$ cat config.mk
export PLATFORM = asap7
export DESIGN_NAME = fifo_drain_serializer
export DESIGN_NICKNAME = d
export VERILOG_FILES = /design/src/rtl/fifo_drain_pkg.sv /design/src/rtl/drain_shreg.sv /design/src/rtl/fifo_drain_serializer.sv
export SDC_FILE = /design/constraint.sdc
export NUM_CORES = 1
export LEC_CHECK = 0
export BUFFER_PORTS_ARGS = -buffer_cell BUFx2_ASAP7_75t_R
export CORE_UTILIZATION = 56
export CORNER = TC
export CTS_BUF_LIST = BUFx16f_ASAP7_75t_R
export DETAILED_ROUTE_END_ITERATION = 8
export MAX_ROUTING_LAYER = M5
export PLACE_DENSITY_LB_ADDON = 0.1
export SLEW_MARGIN = 0
export SYNTH_ARGS = -nofsm -noshare
export SYNTH_HDL_FRONTEND = slang
export SYNTH_SLANG_ARGS = --single-unit
$ cat constraint.sdc
# times in ps, capacitances in fF
create_clock -name clk -period 480 [get_ports clk]
set_input_delay 144 -clock clk [delete_from_list [all_inputs] [get_ports clk]]
set_output_delay 144 -clock clk [all_outputs]
set_load 10 [all_outputs]
$ cat src/rtl/fifo_drain_pkg.sv
// fifo_drain_pkg
// Shared types, sizing constants and helpers for the FIFO drain serializer.
// Contents:
//   drain_state_t  FSM state encoding (IDLE, SEND, PARITY)
//   BEATS          output beats per FIFO word at the default widths
//   BEAT_CNT_W     width of the beat counter (never less than 1 bit)
//   parity_beat()  builds the trailing parity beat for a word
// PARITY is only reachable when DRAIN_PARITY_EN is defined.
package fifo_drain_pkg;

  localparam int DRAIN_DATA_W = 40;
  localparam int DRAIN_OUT_W  = 8;
  localparam int BEATS        = DRAIN_DATA_W / DRAIN_OUT_W;
  localparam int BEAT_CNT_W   = (BEATS > 1) ? $clog2(BEATS) : 1;

  typedef enum logic [1:0] {
    IDLE   = 2'd0,
    SEND   = 2'd1,
    PARITY = 2'd2
  } drain_state_t;

  // Even parity of the whole word in bit 0, all upper bits zero.
  function automatic logic [DRAIN_OUT_W-1:0] parity_beat(input logic [DRAIN_DATA_W-1:0] word);
    logic [DRAIN_OUT_W-1:0] beat;
    beat    = '0;
    beat[0] = ^word;
    return beat;
  endfunction

endpackage

$ cat src/rtl/drain_shreg.sv
// drain_shreg
// Word-wide shift register feeding the output beats, LSB beat first.
// Ports:
//   clk        rising-edge clock
//   reset      asynchronous active-high clear
//   load       capture load_data (wins over shift)
//   shift      shift right by OUT_W with zero fill
//   load_data  DATA_W-bit word to capture
//   beat       lowest OUT_W bits, the beat currently on offer
module drain_shreg #(
  parameter int DATA_W = 40,
  parameter int OUT_W  = 8
) (
  input  logic              clk,
  input  logic              reset,
  input  logic              load,
  input  logic              shift,
  input  logic [DATA_W-1:0] load_data,
  output logic [OUT_W-1:0]  beat
);

  logic [DATA_W-1:0] data_q;

  // Load has priority so a reload on the final beat replaces the old word.
  always_ff @(posedge clk or posedge reset) begin
    if (reset) begin
      data_q <= '0;
    end else if (load) begin
      data_q <= load_data;
    end else if (shift) begin
      data_q <= data_q >> OUT_W;
    end
  end

  assign beat = data_q[OUT_W-1:0];

endmodule

$ cat src/rtl/fifo_drain_serializer.sv
// fifo_drain_serializer
// Read-side controller for the word FIFO: pops words while draining is
// enabled and sends each one LSB-first as OUT_W-bit beats on a
// valid/ready stream.
// Ports:
//   clk, reset      clock and asynchronous active-high reset
//   drain_en        allow popping new words (a word in flight always finishes)
//   fifo_dataout    show-ahead FIFO head word, fifo_empty  FIFO empty flag
//   fifo_r_en       pop strobe, FIFO advances on the edge where it is high
//   out_data/out_valid/out_ready  beat stream toward the narrow link
//   busy            state is not IDLE
//   word_done       one-cycle pulse after the last beat of a word is taken
// Configuration macro: DRAIN_PARITY_EN adds a trailing even-parity beat.
module fifo_drain_serializer
  import fifo_drain_pkg::*;
#(
  parameter int DATA_W = DRAIN_DATA_W,
  parameter int OUT_W  = DRAIN_OUT_W
) (
  input  logic              clk,
  input  logic              reset,
  input  logic              drain_en,
  input  logic [DATA_W-1:0] fifo_dataout,
  input  logic              fifo_empty,
  output logic              fifo_r_en,
  output logic [OUT_W-1:0]  out_data,
  output logic              out_valid,
  input  logic              out_ready,
  output logic              busy,
  output logic              word_done
);

  localparam int NBEATS = DATA_W / OUT_W;
  localparam int CNT_W  = (NBEATS > 1) ? $clog2(NBEATS) : 1;
  localparam logic [CNT_W-1:0] LAST_BEAT = CNT_W'(NBEATS - 1);

  drain_state_t     state, state_next;
  logic [CNT_W-1:0] beat_cnt;
  logic [OUT_W-1:0] shreg_beat;
  logic             load, shift, done_set;
  logic             handshake, last_beat, pop_ok;

`ifdef DRAIN_PARITY_EN
  logic             parity_q;
  logic [OUT_W-1:0] pop_parity;
  assign pop_parity = parity_beat(fifo_dataout);
`endif

  drain_shreg #(.DATA_W(DATA_W), .OUT_W(OUT_W)) u_shreg (
    .clk       (clk),
    .reset     (reset),
    .load      (load),
    .shift     (shift),
    .load_data (fifo_dataout),
    .beat      (shreg_beat)
  );

  // Reset gates the pop so the FIFO never loses a word we are about to discard.
  assign pop_ok    = drain_en & ~fifo_empty & ~reset;
  assign handshake = out_valid & out_ready;
  assign last_beat = (beat_cnt == LAST_BEAT);
  assign busy      = (state != IDLE);

  always_comb begin
    out_valid = 1'b0;
    out_data  = '0;
    case (state)
      SEND: begin
        out_valid = 1'b1;
        out_data  = shreg_beat;
      end
`ifdef DRAIN_PARITY_EN
      PARITY: begin
        out_valid = 1'b1;
        out_data  = {{(OUT_W-1){1'b0}}, parity_q};
      end
`endif
      default: ;
    endcase
  end

  // End-of-word decision: either reload the next word in the same cycle
  // (no bubble between words) or fall back to IDLE.
  always_comb begin
    state_next = state;
    fifo_r_en  = 1'b0;
    load       = 1'b0;
    shift      = 1'b0;
    done_set   = 1'b0;
    case (state)
      IDLE: begin
        if (pop_ok) begin
          fifo_r_en  = 1'b1;
          load       = 1'b1;
          state_next = SEND;
        end
      end
      SEND: begin
        if (handshake) begin
          if (!last_beat) begin
            shift = 1'b1;
          end else begin
`ifdef DRAIN_PARITY_EN
            state_next = PARITY;
`else
            done_set = 1'b1;
            if (pop_ok) begin
              fifo_r_en = 1'b1;
              load      = 1'b1;
            end else begin
              state_next = IDLE;
            end
`endif
          end
        end
      end
`ifdef DRAIN_PARITY_EN
      PARITY: begin
        if (handshake) begin
          done_set = 1'b1;
          if (pop_ok) begin
            fifo_r_en  = 1'b1;
            load       = 1'b1;
            state_next = SEND;
          end else begin
            state_next = IDLE;
          end
        end
      end
`endif
      default: state_next = IDLE;
    endcase
  end

  always_ff @(posedge clk or posedge reset) begin
    if (reset) begin
      state <= IDLE;
    end else begin
      state <= state_next;
    end
  end

  // Beat counter restarts on every pop; word_done is registered so it lands
  // in the cycle after the final beat is accepted.
  always_ff @(posedge clk or posedge reset) begin
    if (reset) begin
      beat_cnt  <= '0;
      word_done <= 1'b0;
    end else begin
      word_done <= done_set;
      if (load) begin
        beat_cnt <= '0;
      end else if (shift) begin
        beat_cnt <= beat_cnt + CNT_W'(1);
      end
    end
  end

`ifdef DRAIN_PARITY_EN
  // Parity is captured from the word at pop, before the shifter mangles it.
  always_ff @(posedge clk or posedge reset) begin
    if (reset) begin
      parity_q <= 1'b0;
    end else if (load) begin
      parity_q <= pop_parity[0];
    end
  end
`endif

endmodule

==> results of run 1 <==
area by class of cell:
class / instances / share of cell area [%]
flip-flops and latches: 45 / 36.6
well taps: 60 / 3.76
tie cells: 45 / 4.23
clock buffers: 5 / 3.44
repair buffers: 63 / 10.1
clock inverters: 3 / 0.376
multi-input cells: 141 / 36.7
inverters: 50 / 4.82
power by group through the flow:
| stage | sequential, W | combinational, W | clock [W] |
|---|---|---|---|
| global route | 0.000219 | 0.000341 | 0.000122 |
| CTS | 0.000216 | 0.000329 | 0.000118 |
| floorplan | 0.000212 | 0.000297 | 0 |
| detailed placement | 0.000218 | 0.000328 | 0 |
| global placement | 0.000217 | 0.000325 | 0 |
| finish | 0.000216 | 0.000328 | 0.000117 |
state kept, by name (all words and copies together) (netlist names):
register and cells:
beat_cnt 3, word_done 1, state 1, u_shreg.data_q 40
synthesized netlist by cell type (4+ instances only):
cell	n	share of area, %
BUFx2_ASAP7_75t_R	15	2.8
NAND2x1_ASAP7_75t_R	4	0.91
NOR2x1_ASAP7_75t_R	9	2.0
INVx1_ASAP7_75t_R	48	5.4
DFFASRHQNx1_ASAP7_75t_R	45	44
OA21x2_ASAP7_75t_R	8	2.1
OAI21x1_ASAP7_75t_R	33	10
AO22x1_ASAP7_75t_R	8	2.7
AND3x1_ASAP7_75t_R	34	7.7
AO222x2_ASAP7_75t_R	32	14
BUFx3_ASAP7_75t_R	13	2.9
final timing paths:
kind                       slack [ps]            endpoint  cells after the start               start
max                                73           fifo_r_en                      6               reset
min in group asynchronous         144            state[0]                      3               reset
min reg2reg                        74  u_shreg.data_q[28]                      2  u_shreg.data_q[28]
max reg2reg                       175  u_shreg.data_q[39]                      5         beat_cnt[0]
max in group asynchronous         294  u_shreg.data_q[13]                      3               reset
min                                74  u_shreg.data_q[28]                      2  u_shreg.data_q[28]
critical path: stages:
cell                 delay (ps)
BUFx2_ASAP7_75t_R            18
INVx3_ASAP7_75t_R             8
AND3x1_ASAP7_75t_R           33
NAND2x2_ASAP7_75t_R          14
INVx2_ASAP7_75t_R             8
BUFx2_ASAP7_75t_R            36
placed cells by master (no fill, tap or decap), drive strengths merged, types with 5 or more instances in the layout:
cell type	instances
AND3	34
AO22	8
AO222	32
BUF	68
DFFASRHQN	45
INV	53
NAND2	5
NOR2	9
OA21	8
OAI21	33
TIEHI	45
routing by layer:
layer	vias to the layer above	global-route usage (%)	part of all wire, %
M1	1078	-	-
M2	1540	21.9	35
M3	274	18.5	49
M4	37	2.77	12
M5	0	3.00	4.2
M6	0	-	0
M7	-	-	0
stage by stage:
stage	instance area (µm²)	hold slack, ps	utilization [%]	power, W
2_1_floorplan	40.6	71.7	-	0.000510
3_3_place_gp	44.8	74.3	66.9	0.000542
3_5_place_dp	44.8	73.7	66.9	0.000546
4_1_cts	46.6	74.3	69.6	0.000663
5_1_grt	46.6	76.6	69.6	0.000683
6_report	46.6	74.5	69.6	0.000662
cells by family after synthesis:
logic type	share of synthesized area, %
flip-flops	44.2
AO/OA/AOI/OAI	31.5
AND/OR/NAND/NOR	12.6
other	0.113
buffers and inverters	11.5
==> metrics.yaml, run 1 <==
num_antenna_cells: 0
timing.clock.skew_ps: 2.63
power_frac_clock_pct: 17.7
cts-buffers-inserted: 5
die_x_um: 10.3
dr_total_vias: 2929
maxCapViolCount: 0
place.port_buffers: 56
cts_root_buf: "BUFx16f_ASAP7_75t_R"
grt_start_max_net_pins: 46
synth_seq_cells: 45
multiInputGateArea_um2: 17.1
synthesis.instances: 265
timing.fmax_mhz: 2460
critPathArrivalTime_ps: 263
clk_latency_ps: 40
numClockSinks: 45
critical_path_peak_fanout: 2
routedLengthm2_um: 273
p_comb_share_pct: 49.6
worstSetupEndpointType: "output pin"
route.detailed.vias_per_inst: 7.11
layout_setup_ws_ps: 72.9
cts_repair_resize_count: 0
kind_of_path_behind_the_tightest_hold_check: "flop to flop"
synth_async_sr_flop_share_pct: 100
pre_cts_slack_ps: 72.5
ys_seq_area_share_pct: 44.2
tritoncts: "built"
cp_data_required_time_ps: 336
floorplan.rows: 30
vias_in_the_first_global_route: 2796
irDropWorstVdd_v: 0.00422
power.share.sequential_pct: 32.7
ioPinCount: 57
detail_route.wl_per_cell_um: 1.91
hold_buffers: 0
detailed_route_wire_length_um: 786
dp.cells: 404
postCtsSetupBuffers: 0
dpl_wire_length_um: 504
worstMarginPinSlew_ps: 219
p_int_w: 0.000395
first_pass_iteration_count_of_the_detailed_router: 5
drc: 0
wl_m4_um: 95
layout_worst_path_cycle_share_pct: 84.8
fin_cells: 412
final_hold_viol_count: 0
fill_cells: 374
power_leakage_nw: 29.1
overflow: 0
fp.dieArea_um2: 106
cp-start-kind: "primary input"
rsz0062_at_grt: "no"
switching_fraction_of_total_power_pct: 40.3
combined_flip_flop_and_latch_cell_area_um2: 17.1
post_route_cells_drive_above_1_share_pct: 34.1
post_synth_instance_area_um2: 38.6
initial_core_util_pct: 57.7
headroom_to_the_max_slew_limit_pct: 31.7
clk_pin_slew_ps: 11
drt_first_iter_violations: 158
layout_min_cycle_time_ps: 407
global_route_wire_length_before_repair_mm: 1.33
cts_htree_levels: 2
post_synth.cell_area_avg_um2: 0.146
total_negative_slack_ps: 0
yosys_warnings: 1
gp_routability_congestion: 0.556
total_switching_power_w: 0.000267
grtUsageTotal_pct: 12.3
cts_buffer_depth: 2
postRouteAntennaNets: 0
design.core.area_um2: 66.9
syn_to_final_growth_pct: 20.5
total_count_of_max_transition_violations_in_the_final_report: 0
die_h_um: 10.3
run_status: "finished, final reports clean"
synth.lib_cells_used.distinct: 25
power-per-cell-area_nw_per_um2: 14200
wl_m3_um: 384
finalSetupViolCount: 0
final_nets: 396
ys_dominant_reg_cell: "DFFASRHQNx1_ASAP7_75t_R"
critPathKind: "primary input to output pin"
Note: power is estimated with default switching activity, not from simulation.
==> run 2: changes to the inputs <==
CORE_UTILIZATION = 51   (was 56)
clock period = 355 ps   (was 480 ps; I/O delays follow)
==> metrics.yaml, run 2 (same netlist as run 1, synthesis figures left out) <==
top_register: "u_shreg.data_q"
placedInstanceArea_um2: 45.3
postRouteAntennaNets: 0
critPathKind: "flop to output pin"
fp.dieArea_um2: 115
worstSetupEndpointType: "output pin"
cts_root_buf: "BUFx16f_ASAP7_75t_R"
irDropWorstVdd_v: 0.00489
design.core.area_um2: 72.3
critical-path-top-delay-family: "flip-flops"
cp-start-kind: "flop"
kind_of_path_behind_the_tightest_hold_check: "flop to flop"
layout_worst_path_cycle_share_pct: 95.7
final_design_area_no_fill_um2: 47.3
post_route_cells_drive_above_1_share_pct: 35.4
place.port_buffers: 56
top_registers: "u_shreg.data_q: 40 flops, beat_cnt: 3 flops"
final_hold_viol_count: 0
hold_buffers: 0
clk_latency_ps: 41
worstMarginPinSlew_ps: 231
die_x_um: 10.7
dr_total_vias: 2922
grt_start_max_net_pins: 46
clk_pin_slew_ps: 12
critPathArrivalTime_ps: 233
power-per-cell-area_nw_per_um2: 19200
gp_routability_congestion: 0.561
drt_first_iter_violations: 83
cp_slowest_cell: "DFFASRHQNx1_ASAP7_75t_R"
multiInputGateArea_um2: 17.2
cts_htree_levels: 2
detail_route.wl_per_cell_um: 1.95
cts_buffer_depth: 2
combined_flip_flop_and_latch_cell_area_um2: 17.1
setup.reg_to_reg.worst_slack_ps: 59
detailed_route_wire_length_um: 814
floorplan.rows: 31
numClockSinks: 45
rsz0062_at_grt: "no"
path_cells: "AND2x4, AO31x2, NAND2x2, INVx3, BUFx2"
initial_core_util_pct: 53.4
total_negative_slack_ps: 0
total_count_of_max_transition_violations_in_the_final_report: 0
post-route-util_pct: 65.4
run_status: "finished, final reports clean"
cp_data_required_time_ps: 249
dpl_wire_length_um: 528
fill_cells: 392
ioPinCount: 57
grtUsageTotal_pct: 11.5
timing.clock.skew_ps: 3.05
cts-buffers-inserted: 5
layout_min_cycle_time_ps: 340
tritoncts: "built"
critical_path_buf_inv_count: 2
final_nets: 400
delay_contributed_by_the_slowest_stage_of_the_critical_path_ps: 75
syn_to_final_growth_pct: 22.3
drc: 0
vias_in_the_first_global_route: 2703
headroom_to_the_max_slew_limit_pct: 27.9
cts_repair_resize_count: 0
finalSetupViolCount: 0
route.detailed.vias_per_inst: 6.99
largest_reg_flops: 40
overflow: 0
critical_path_peak_fanout: 5
num_antenna_cells: 0
die_h_um: 10.7
power_leakage_nw: 30.0
final_cell_mix: "56 x BUFx2_ASAP7_75t_R, 47 x INVx1_ASAP7_75t_R, 45 x DFFASRHQNx1_ASAP7_75t_R, 45 x TIEHIx1_ASAP7_75t_R"
mostFrequentLayoutCell: "BUFx2_ASAP7_75t_R"
timing.fmax_mhz: 2940
global_route_wire_length_before_repair_mm: 1.29
maxCapViolCount: 0
first_pass_iteration_count_of_the_detailed_router: 5
## run 2: cell count changes in the layout (fill, tap and decap cells not counted), sizes merged
cell	change
BUF	+4
## run 2: what timing repair did
action	4_1_cts	5_1_grt
setup buffers	0	2
setup endpoints to repair	0	1
endpoints found under the hold margin	0	0
## run 2: final timing paths
kind | end | cells past startpoint | from
min in group asynchronous | beat_cnt[1] | 3 | reset
max reg2reg | u_shreg.data_q[32] | 5 | beat_cnt[0]
max in group asynchronous | u_shreg.data_q[4] | 3 | reset
min reg2reg | u_shreg.data_q[31] | 2 | u_shreg.data_q[31]
min | u_shreg.data_q[31] | 2 | u_shreg.data_q[31]
max | fifo_r_en | 5 | beat_cnt[0]
## run 2: where the power goes
part / internal [W] / switching [W] / total, W
clock network: 0.0000994 / 0.0000594 / 0.000159
logic: 0.000197 / 0.000259 / 0.000455
registers: 0.000247 / 0.0000457 / 0.000292
## run 2: routing by layer
layer	GRT usage (%)	wire length (µm)
M2	20.0	283
M3	18.4	418
M4	2.13	84
M5	2.21	27
M6	-	0
M7	-	0
## run 2: worst register-to-register path, delay by kind of cell (launching register included)
kind                   cells  stage delay [ps]
AO/OA/AOI/OAI              2               81
flip-flops                 1               75
buffers and inverters      1               72
AND/OR/NAND/NOR            2               51
## run 2: final cells by class
class / instances / share of cell area, %
Clock buffer: 5 / 3.39
Clock inverter: 3 / 0.370
Inverter: 50 / 4.87
Multi-Input combinational cell: 141 / 36.4
Sequential cell: 45 / 36.1
Tap cell: 62 / 3.82
Tie cell: 45 / 4.16
Timing Repair Buffer: 67 / 10.9
## run 2: per-stage QoR
| step | power (W) | hold WS [ps] | worst slack (ps) | instances |
|---|---|---|---|---|
| after floorplan | 0.000690 | 71.7 | 3.41 | 309 |
| after global placement | 0.000741 | 74.3 | 26.5 | 408 |
| after detailed placement | 0.000744 | 74.1 | 26.4 | 408 |
| after CTS | 0.000902 | 73.9 | 5.26 | 416 |
| after global routing | 0.000933 | 75.2 | 9.78 | 418 |
| final | 0.000907 | 74.0 | 15.1 | 418 |
==> run 3: changes to the inputs <==
ABC_AREA = 1   (was unset)
CORE_UTILIZATION = 53   (was 51)
==> metrics.yaml, run 3 <==
run_status: "finished, final reports clean"
first_pass_iteration_count_of_the_detailed_router: 4
layout_worst_path_cycle_share_pct: 97.4
mostFrequentLayoutCell: "NAND2x1_ASAP7_75t_R"
critPathArrivalTime_ps: 239
post_synth.cell_area_avg_um2: 0.127
cp_slowest_cell: "BUFx2_ASAP7_75t_R"
synth_top_cell_by_area: "DFFASRHQNx1_ASAP7_75t_R"
initial_core_util_pct: 54.7
synth_seq_cells: 45
route.detailed.vias_per_inst: 5.76
dp.cells: 550
switching_fraction_of_total_power_pct: 48.0
grt_start_max_net_pins: 46
synth_async_sr_flop_share_pct: 100
clk_pin_slew_ps: 11
power-per-cell-area_nw_per_um2: 15100
total_switching_power_w: 0.000432
detail_route.wl_per_cell_um: 1.53
fp.dieArea_um2: 137
critPathKind: "primary input to output pin"
syn_to_final_growth_pct: 19.8
irDropWorstVdd_v: 0.00447
design.core.area_um2: 90.8
kind_of_path_behind_the_tightest_hold_check: "flop to flop"
overflow: 0
ys_dominant_reg_cell: "DFFASRHQNx1_ASAP7_75t_R"
floorplan.rows: 35
power_leakage_nw: 40.6
synth_top_area_share_pct: 34.3
uppermost_layer_routed: "M5"
vias_in_the_first_global_route: 3213
synthesis.instances: 391
cts_root_buf: "BUFx16f_ASAP7_75t_R"
detailed_route_wire_length_um: 855
yosys.cell_count.top_type: "NAND2x1_ASAP7_75t_R"
worstSetupEndpointType: "output pin"
cts-buffers-inserted: 5
total_count_of_max_transition_violations_in_the_final_report: 0
finalSetupViolCount: 0
ys_seq_area_share_pct: 34.3
grtUsageTotal_pct: 10.7
path_cells: "BUFx2, CKINVDCx8, AND3x1, INVx3, NOR2x2, BUFx2"
yosys_warnings: 1
reg2regPathDepth: 7
numClockSinks: 45
dpl_wire_length_um: 626
rsz0062_at_grt: "no"
final_hold_viol_count: 0
p_int_w: 0.000468
routedLengthm2_um: 334
drt_first_iter_violations: 58
place.port_buffers: 56
power_frac_clock_pct: 17.4
timing.fmax_mhz: 2890
gp_routability_congestion: 0.551
cts_htree_levels: 2
wl_m4_um: 47
global_route_wire_length_before_repair_mm: 1.47
die_x_um: 11.7
dr_total_vias: 3220
postRouteAntennaNets: 0
power.share.sequential_pct: 27.9
p_comb_share_pct: 54.7
final_cell_mix: "108 x NAND2x1_ASAP7_75t_R, 82 x INVx1_ASAP7_75t_R, 64 x NAND3x1_ASAP7_75t_R, 56 x BUFx2_ASAP7_75t_R"
final_nets: 533
post_route_cells_drive_above_1_share_pct: 17.6
fin_cells: 559
total_negative_slack_ps: 0
wl_m3_um: 444
drc: 0
largest_reg_flops: 40
layout_min_cycle_time_ps: 346
die_h_um: 11.7
timing.clock.skew_ps: 3.36
top_register: "u_shreg.data_q"
synth.lib_cells_used.distinct: 17
ioPinCount: 57
worst_setup_path_startpoint: "reset"
cp_data_required_time_ps: 249
clk_latency_ps: 41
headroom_to_the_max_slew_limit_pct: 57.2
post_synth_instance_area_um2: 49.7
worstMarginPinSlew_ps: 137
cts_buffer_depth: 2
delay_contributed_by_the_slowest_stage_of_the_critical_path_ps: 38
maxCapViolCount: 0
critical_path_peak_fanout: 2
synth.cells.most_frequent: "108 x NAND2x1_ASAP7_75t_R, 80 x INVx1_ASAP7_75t_R, 64 x NAND3x1_ASAP7_75t_R"
worst_hold_path.num_cells: 1
tritoncts: "built"
hp-start: "u_shreg.data_q[37]"
top_registers: "u_shreg.data_q: 40 flops, beat_cnt: 3 flops"
critical_path.most_common_cell: "BUFx2_ASAP7_75t_R"
num_antenna_cells: 0
cp-start-kind: "primary input"
yosys-top-cells-area: "DFFASRHQNx1_ASAP7_75t_R 34%, NAND3x1_ASAP7_75t_R 21%, NAND2x1_ASAP7_75t_R 19%"
reg2reg_start: "state[0]"
[run 3: path summary, 6_finish.rpt]
kind	endpoint	slack, ps
max	fifo_r_en	9
max reg2reg	u_shreg.data_q[15]	55
min	u_shreg.data_q[37]	56
min in group asynchronous	u_shreg.data_q[13]	120
min reg2reg	u_shreg.data_q[37]	56
max in group asynchronous	beat_cnt[2]	201
[run 3: area by class of cell]
| cell class | count | area, µm² |
|---|---|---|
| Multi-Input combinational cell | 236 | 27.0 |
| Tap cell | 70 | 2.04 |
| Inverter | 81 | 3.85 |
| Fill cell | 542 | 31.3 |
| Clock buffer | 5 | 1.60 |
| Clock inverter | 3 | 0.131 |
| Sequential cell | 45 | 17.1 |
| Timing Repair Buffer | 74 | 5.89 |
| Tie cell | 45 | 1.97 |
[run 3: timing repair]
item	CTS	global route
setup buffers	0	1
endpoints found under the setup margin	0	1
resized for setup	0	0
hold buffers	0	0
endpoints found under the hold margin	0	0
[run 3: critical path, delay by kind of cell]
| kind | cells | cell delay, ps |
|---|---|---|
| AND/OR/NAND/NOR | 2 | 45 |
| buffers and inverters | 4 | 85 |
[run 3: power by group through the flow]
stage	sequential [W]	combinational (W)	clock, W
3_3_place_gp	0.000255	0.000487	0
4_1_cts	0.000253	0.000492	0.000157
6_report	0.000251	0.000492	0.000157
5_1_grt	0.000255	0.000518	0.000163
3_5_place_dp	0.000256	0.000490	0
2_1_floorplan	0.000248	0.000438	0
[run 3: cells by family (layout without fill, tap and decap cells)]
family                    after synthesis  count (layout)  synth area share [%]
AOI/OAI and AO/OA                      44              44                  10.3
xor gates and xnor gates                2               2                 0.645
buffers and inverters                 109             163                  11.4
DFF                                    45              45                  34.3
other                                   1              45                0.0880
and+or+nand+nor                       190             190                  43.3
[run 3: metal layers]
metal | track usage [%] | vias to the layer above
M4 | 1.51 | 33
M7 | - | -
M5 | 2.11 | 0
M1 | - | 1322
M6 | - | 0
M3 | 17.2 | 125
M2 | 18.9 | 1740
[run 3: metrics by stage]
step | setup WS [ps] | area (µm²) | utilization [%] | hold WS [ps] | power (W)
after floorplan | 0.465 | 52.2 | - | 54.8 | 0.000686
after global placement | 9.11 | 57.7 | 63.6 | 56.5 | 0.000742
after detailed placement | 8.36 | 57.7 | 63.6 | 56.9 | 0.000746
after CTS | 6.61 | 59.5 | 65.5 | 56.7 | 0.000903
after global routing | 5.45 | 59.6 | 65.6 | 57.6 | 0.000936
final | 9.19 | 59.6 | 65.6 | 56.3 | 0.000900
